**src/rtl/vga_fetch.sv**
```systemverilog
// VGA 640x480 timing generator with Mac-style framebuffer fetch.
// Produces registered syncs and blanking, and fetches one VRAM byte per
// 8-pixel slot into a parallel register for a downstream shift register.
// Every output flop is computed from the *next* counter position, so all
// registered outputs line up with the hcount/vcount registers in the same cycle.
// H_START must be at least 8 so the fetch window can open one slot early.

module vga_fetch #(
    parameter int unsigned H_START     = 64,
    parameter int unsigned V_START     = 69,
    parameter int unsigned MAC_W_BYTES = 64,
    parameter int unsigned MAC_LINES   = 342
) (
    input  logic        clk,
    input  logic        nReset,
    input  logic [7:0]  vramData,
    output logic [14:0] vramAddr,
    output logic        nVramRd,
    output logic [7:0]  parOut,
    output logic        nLoad,
    output logic        nHSync,
    output logic        nVSync,
    output logic        nBlank
);

    // 640x480@60 raster constants
    localparam logic [9:0] HLast   = 10'd799;
    localparam logic [9:0] VLast   = 10'd524;
    localparam logic [9:0] HVis    = 10'd640;
    localparam logic [9:0] VVis    = 10'd480;
    localparam logic [9:0] HsStart = 10'd656;
    localparam logic [9:0] HsEnd   = 10'd752;
    localparam logic [9:0] VsStart = 10'd490;
    localparam logic [9:0] VsEnd   = 10'd492;

    // Fetch runs one slot ahead of the displayed pixel, so the window opens 8 early
    localparam logic [9:0]  WinStart  = 10'(H_START - 8);
    localparam logic [9:0]  WinEnd    = 10'(H_START + 8 * MAC_W_BYTES - 8);
    localparam logic [9:0]  LineStart = 10'(V_START);
    localparam logic [9:0]  LineEnd   = 10'(V_START + MAC_LINES);
    localparam logic [14:0] AddrLast  = 15'(MAC_LINES * MAC_W_BYTES - 1);

    logic [9:0]  hcount_q, hcount_d;
    logic [9:0]  vcount_q, vcount_d;
    logic [14:0] addr_q, addr_d;
    logic [7:0]  par_q, par_d;
    logic        nrd_q, nrd_d;
    logic        nld_q, nld_d;
    logic        nhs_q, nhs_d;
    logic        nvs_q, nvs_d;
    logic        nblank_q, nblank_d;
    logic        line_act_d;
    logic        win_d;
    logic        latch;
    logic        frame_wrap;

    // Raster counters: hcount 0..799, vcount advances on each hcount wrap
    always_comb begin
        hcount_d = hcount_q + 10'd1;
        vcount_d = vcount_q;
        if (hcount_q == HLast) begin
            hcount_d = '0;
            vcount_d = (vcount_q == VLast) ? 10'd0 : vcount_q + 10'd1;
        end
    end

    // Decode output levels for the position the counters move to next
    always_comb begin
        line_act_d = (vcount_d >= LineStart) && (vcount_d < LineEnd);
        win_d      = line_act_d && (hcount_d >= WinStart) && (hcount_d < WinEnd);
        nrd_d      = !(win_d && ((hcount_d[2:0] == 3'd5) || (hcount_d[2:0] == 3'd6)));
        nld_d      = !(win_d && (hcount_d[2:0] == 3'd7));
        nhs_d      = !((hcount_d >= HsStart) && (hcount_d < HsEnd));
        nvs_d      = !((vcount_d >= VsStart) && (vcount_d < VsEnd));
        nblank_d   = (hcount_d < HVis) && (vcount_d < VVis);
    end

    // Latch at the end of the second read cycle; address holds at the frame's last byte
    always_comb begin
        latch      = !nrd_q && (hcount_q[2:0] == 3'd6);
        frame_wrap = (hcount_q == HLast) && (vcount_q == VLast);
        addr_d     = addr_q;
        par_d      = par_q;
        if (latch) begin
            par_d = vramData;
        end
        if (frame_wrap) begin
            addr_d = '0;
        end else if (latch && (addr_q != AddrLast)) begin
            addr_d = addr_q + 15'd1;
        end
    end

    // State and output registers; reset aborts any fetch in progress
    always_ff @(posedge clk or negedge nReset) begin
        if (!nReset) begin
            hcount_q <= '0;
            vcount_q <= '0;
            addr_q   <= '0;
            par_q    <= '0;
            nrd_q    <= 1'b1;
            nld_q    <= 1'b1;
            nhs_q    <= 1'b1;
            nvs_q    <= 1'b1;
            nblank_q <= 1'b0;
        end else begin
            hcount_q <= hcount_d;
            vcount_q <= vcount_d;
            addr_q   <= addr_d;
            par_q    <= par_d;
            nrd_q    <= nrd_d;
            nld_q    <= nld_d;
            nhs_q    <= nhs_d;
            nvs_q    <= nvs_d;
            nblank_q <= nblank_d;
        end
    end

    assign vramAddr = addr_q;
    assign parOut   = par_q;
    assign nVramRd  = nrd_q;
    assign nLoad    = nld_q;
    assign nHSync   = nhs_q;
    assign nVSync   = nvs_q;
    assign nBlank   = nblank_q;

endmodule

```
**config.mk**
```make
export PLATFORM = ihp-sg13g2
export DESIGN_NAME = vga_fetch
export DESIGN_NICKNAME = d
export VERILOG_FILES = /design/src/rtl/vga_fetch.sv
export SDC_FILE = /design/constraint.sdc
export NUM_CORES = 1
export LEC_CHECK = 0
export ABC_AREA = 1
export BUFFER_PORTS_ARGS = -buffer_cell sg13g2_buf_1
export CAP_MARGIN = 30
export CORE_MARGIN = 22
export CORE_UTILIZATION = 24
export CTS_BUF_LIST = sg13g2_buf_8 sg13g2_buf_16
export DETAILED_ROUTE_END_ITERATION = 6
export SYNTH_ARGS = -nofsm -noshare
export SYNTH_HDL_FRONTEND = slang
export SYNTH_SLANG_ARGS = --single-unit
export TNS_END_PERCENT = 20
```
**constraint.sdc**
```tcl
create_clock -name clk -period 1.8 [get_ports clk]
set_input_delay 0.36 -clock clk [delete_from_list [all_inputs] [get_ports clk]]
set_output_delay 0.36 -clock clk [all_outputs]
set_load 0.01 [all_outputs]
```
==> flow_summary.toml, run 1 <==
[power]
ir_drop_mv = 3.35
power_frac_seq = 0.692
p_switching_mw = 0.264
power_switching_share = 0.127
clockPowerShare = 0.298
pwr-share-comb = 0.011
p_leak_nw = 823
finalPower_mw = 2.07
p_per_area_mw_per_mm2 = 418
power.internal_mw = 1.80

[logic_synthesis]
synth.net_count = 293
seq_area_frac_synth = 0.534
yosysTopAreaCell = "dfrbpq_1"
synth.area.top_cells = "dfrbpq_1 (53%), nand2_1 (8.4%), inv_1 (4.7%)"
synth.distinct_cells = 27
syn_area_mm2 = 0.00441
ys_seq_elements = 48
avgSynthCellArea_um2 = 15.6
yosys.area.top_type_share = 0.534
syn_inst = 283
yosysWarningCount = 1

[hold_path]
hold_start = "vramAddr[5]$_DFFE_PN0P_"
hold_path_class = "flip-flop to flip-flop"

[timing]
skew_ns = 0.00219
hold_viol_final = 0
drv_fanout = 0
holdWs_ns = 0.305
slew_headroom = 0.895
fmax_mhz = 619
slew_violations = 0
tightestPinTransition_ns = 0.264
rsz0062_at_grt = "false"
min_period_over_period = 0.897
finalSetupTns_ns = 0
min_period_ns = 1.61
finalSetupViolations = 0

[floorplan]
die_x_um = 179
ios = 38
tap-cell-count = 0
initial_core_util = 0.246
rows = 35
design.die.area_mm2 = 0.0322
fp.coreArea_mm2 = 0.0179
die_height_um = 179

[setup_path]
cp-start-kind = "flip-flop"
reg2reg_depth = 10
regToRegEndpoint = "vramAddr[14]$_DFFE_PN0P_"
crit_required_ns = 1.84
crit_path_max_fanout = 7
cp_cell_sequence = "nand3_1, nor2_2, nand2_2, nor2_2, inv_2, nand2_1, inv_1, nor3_1, a21oi_1, nor3_1"
critPathMaxStageDelay_ns = 0.24
path_buf_inv = 2
critPathSlowestCell = "dfrbpq_1"
ff2ff_setup_slack_ns = 0.19
startpoint = "hcount_q[1]$_DFF_PN0_"
cp_data_arrival_time_ns = 1.65
crit_family = "simple AND/OR/NAND/NOR gates"
setup.worst_path.class = "flip-flop to flip-flop"
r2r_start = "hcount_q[1]$_DFF_PN0_"
endpoint = "vramAddr[14]$_DFFE_PN0P_"
cp.depth = 10
end_kind = "flip-flop"

[drt]
num_vias = 1944
postRouteAntennaNets = 0
viasPerCell = 5.77
drc = 0
firstDrtPassIters = 4
wire_per_inst_um = 23.0
routed_wl_um = 7740
drtIter0Drc = 59

[cts]
cts_hold_buf = 0
cts_buffers = 9
postCtsSetupRepairBufs = 0
cts_resized = 0
htree_levels = 3
cts_sinks = 48
cts_tree = "done"
worstSkewPairLatency_ns = 0.17
clk_pin_slew_worst_paths_ns = 0.03
clock_path_buffers = 2
root_buffer = "buf_8"

[cells_and_area]
multi_input_area_mm2 = 0.00178
layout_common_cells = "nand2_1 (51), dfrbpq_1 (48), buf_1 (46)"
final_layout_size_suffix_gt1_frac = 0.107
nets = 349
layout_commonest_cell = "nand2_1"
num_antenna_cells = 0
seq_area_mm2 = 0.00235
fillers = 1234
area_growth_pct = 12.4

[global_route]
grt_pass1_wl_um = 12300
grt_max_degree = 9
grt_pass1_vias = 2014
antenna_found_initial = 0
grt.total_usage = 0.0336
grt-ovfl-total = 0

[run]
maxCapViolCount = 0

[status]
status = "finished, final reports clean"

[placed_design]
place.gp.congestion = 0.459
port-buffer-count = 37
hpwlAfterDp_um = 6290
==> cell type report <==
type,instances,share of cell area
repair buffers,48,0.0733
inverters,43,0.0491
multi-input cells,189,0.360
flip-flops and latches,48,0.475
clock buffers,9,0.0429
==> cells by family after synthesis <==
logic type,synth area share
compound gates,0.0301
xor+xnor,0.0231
buf+inv,0.0622
flops,0.534
mux,0.0329
simple gates,0.318
==> state kept, by name, summed over array words and instances (netlist names) <==
name,count
parOut,8
nVramRd,1
hcount_q,10
nLoad,1
nVSync,1
vramAddr,15
vcount_q,10
nHSync,1
nBlank,1
==> power groups by stage <==
stage / sequential, mW / clock (mW) / combinational (mW)
global route: 1.43 / 0.674 / 0.0251
CTS: 1.43 / 0.638 / 0.0234
floorplan: 1.44 / 0 / 0.0000250
global placement: 1.44 / 0 / 0.0225
detailed placement: 1.44 / 0 / 0.0234
finish: 1.43 / 0.616 / 0.0224
==> per-stage QoR <==
stage                     std cells   util  worst slack (ns)  cell area (um2)
after floorplan                 283      -             0.468             4410
after global placement          327  0.264             0.277             4730
after detailed placement        327  0.264             0.214             4730
after CTS                       336  0.276             0.183             4940
after global routing            337  0.276            0.0154             4950
final                           337  0.276             0.185             4950
==> cell usage after synthesis, drive strengths merged <==
master	count
inv	43
nor2	34
buf	3
xor2	1
a221oi	1
nor3	23
nand3	22
nand3b	1
dfrbpq	48
nor4	3
mux2	8
nand4	6
o21ai	3
and3	1
a21oi	10
nor2b	7
nand2	57
and2	1
nand2b	5
xnor2	6
==> worst min-delay path by stage <==
stage,depth (start not counted),to,slack (ns)
2_1_floorplan,1,hcount_q[1]$_DFF_PN0_,0.28
3_3_place_gp,1,hcount_q[1]$_DFF_PN0_,0.29
3_5_place_dp,2,vramAddr[5]$_DFFE_PN0P_,0.30
4_1_cts,2,vramAddr[5]$_DFFE_PN0P_,0.31
5_1_grt,1,hcount_q[1]$_DFF_PN0_,0.33
6_report,2,vramAddr[5]$_DFFE_PN0P_,0.30
==> per-layer routing <==
layer   global-route usage  vias to the layer above  routed length [um]
Metal5                   0                        -                   0
Metal4                   0                        0                 128
Metal1                   -                     1058                   -
Metal2              0.0861                      865                4160
Metal3              0.0523                       21                3450
==> worst reg2reg max path: cells and delay by family, from the launching register on <==
family,cells,stage delay [ns]
simple gates,7,0.94
flops,1,0.24
buf+inv,2,0.18
compound gates,1,0.11
No activity file was read; power rests on OpenSTA's default activity.
==> run 2, diff against run 1 <==
- CORE_UTILIZATION: 24 -> 45
- CTS_BUF_LIST: sg13g2_buf_8 sg13g2_buf_16 -> sg13g2_buf_2
- PLACE_DENSITY: unset -> 0.67
==> run 2 against run 1 <==
Global-route usage increased by 1.9 points; clock skew increased by 0.0098 ns; register-to-register slack about the same; fmax increased by 0.80%; via count about the same; largest power group unchanged; worst setup slack improved by 0.013 ns; final area decreased by 2.5%; count of clock-buffer cells in the layout unchanged; first-iteration DRC count increased by 36%; sequential power about the same; combinational power about the same.
==> flow_summary.toml, run 2 (synthesized netlist as in run 1, its figures left out) <==
[power]
p_switching_mw = 0.232
power_frac_seq = 0.807
power_switching_share = 0.133
clockPowerShare = 0.180
pwr-share-comb = 0.013
p_per_area_mw_per_mm2 = 364
p_leak_nw = 297
ir_drop_mv = 2.81
finalPower_mw = 1.75
power.internal_mw = 1.52

[global_route]
grt.total_usage = 0.0524
grt_max_degree = 9
grt_pass1_vias = 1976
antenna_found_initial = 0
grt-ovfl-total = 0
grt_pass1_wl_um = 11900

[cts]
cts_sinks = 48
clock_path_buffers = 2
clk_pin_slew_worst_paths_ns = 0.07
cts_buffers = 9
cts_tree = "done"
cts_hold_buf = 0
root_buffer = "buf_2"
htree_levels = 3
worstSkewPairLatency_ns = 0.26

[hold_path]
hold_start = "vramData[2]"
hold_path_class = "primary input to flip-flop"

[placed_design]
pre_cts_slack_ns = 0.237
place.gp.congestion = 0.495
hpwlAfterDp_um = 5910
port-buffer-count = 37

[drt]
wl_metal4_um = 247
viasPerCell = 5.79
routed_wl_um = 7500
num_vias = 1945
wire_per_inst_um = 22.3
drtIter0Drc = 80
postRouteAntennaNets = 0
firstDrtPassIters = 4
metal2Wirelength_um = 3880
wl_metal3_um = 3370
drc = 0

[floorplan]
rows = 25
die_height_um = 143
die_x_um = 143
fp.coreArea_mm2 = 0.00930
initial_core_util = 0.474
ios = 38
design.die.area_mm2 = 0.0204
tap-cell-count = 0

[timing]
slew_headroom = 0.909
tightestPinTransition_ns = 0.229
finalSetupViolations = 0
min_period_over_period = 0.890
min_period_ns = 1.60
rsz0062_at_grt = "true"
skew_ns = 0.0120
hold_viol_final = 0
finalSetupTns_ns = 0
slew_violations = 0
drv_fanout = 0
fin_ws_ns = 0.198
fmax_mhz = 624

[status]
status = "finished, final reports clean"

[setup_path]
cp-start-kind = "flip-flop"
crit_path_max_fanout = 7
r2r_start = "hcount_q[1]$_DFF_PN0_"
end_kind = "flip-flop"
crit_required_ns = 1.93
startpoint = "hcount_q[1]$_DFF_PN0_"
cp_data_arrival_time_ns = 1.73
setup.worst_path.class = "flip-flop to flip-flop"

[cells_and_area]
layout_common_cells = "nand2_1 (51), dfrbpq_1 (48), buf_1 (46)"
fin_util = 0.519
final_layout_size_suffix_gt1_frac = 0.107
largest_reg_flops = 15
nets = 348
layout_commonest_cell = "nand2_1"
num_antenna_cells = 0
area_growth_pct = 9.51

[run]
maxCapViolCount = 0
run 2: worst paths after layout:
| kind | endpoint | slack, ns | cells after the start |
|---|---|---|---|
| max reg2reg | vramAddr[14]$_DFFE_PN0P_ | 0.20 | 10 |
| max in group asynchronous | vramAddr[14]$_DFFE_PN0P_ | 0.97 | 3 |
| min reg2reg | vramAddr[5]$_DFFE_PN0P_ | 0.32 | 2 |
| min in group asynchronous | vcount_q[6]$_DFF_PN0_ | 0.45 | 1 |
| max | vramAddr[14]$_DFFE_PN0P_ | 0.20 | 10 |
| min | parOut[2]$_DFFE_PN0P_ | 0.28 | 2 |
run 2: worst max-delay path, cell delays in order, from the launching register on:
cell      delay (ns)
dfrbpq_1        0.26
nand3_1         0.19
nor2_2          0.10
nand2_2         0.12
nor2_2          0.16
inv_2           0.11
nand2_1         0.07
inv_1           0.08
nor3_1          0.16
a21oi_1         0.10
nor3_1          0.10
run 2: layer usage:
metal | track usage | vias up | share of wire
Metal4 | 0 | 0 | 0.033
Metal1 | - | 1054 | -
Metal5 | 0 | - | 0
Metal3 | 0.0827 | 38 | 0.45
Metal2 | 0.133 | 853 | 0.52
run 2: power groups by stage:
| stage | logic, mW | clock network (mW) | registers [mW] |
|---|---|---|---|
| CTS | 0.0236 | 0.332 | 1.41 |
| finish | 0.0227 | 0.316 | 1.42 |
| global placement | 0.0232 | 0 | 1.44 |
| global route | 0.0256 | 0.367 | 1.41 |
| floorplan | 0.0000250 | 0 | 1.44 |
| detailed placement | 0.0234 | 0 | 1.44 |
run 2: repair_timing:
action / 4_1_cts / 5_1_grt
setup buffers: 0 / 0
gates resized for setup: 0 / 1
setup endpoints to repair: 0 / 3
run 2: area by class of cell:
cell class              count  area [um2]
clock buffers               9        81.6
fillers                   540        4470
inverters                  43         243
multi-input cells         189        1790
flip-flops and latches     48        2350
repair buffers             47         357
run 2: per-stage QoR:
step	cell area, um2	hold slack (ns)	cells
after detailed placement	4730	0.300	327
after global placement	4730	0.289	327
final	4820	0.279	336
after floorplan	4410	0.279	283
after global routing	4820	0.239	336
after CTS	4810	0.271	336
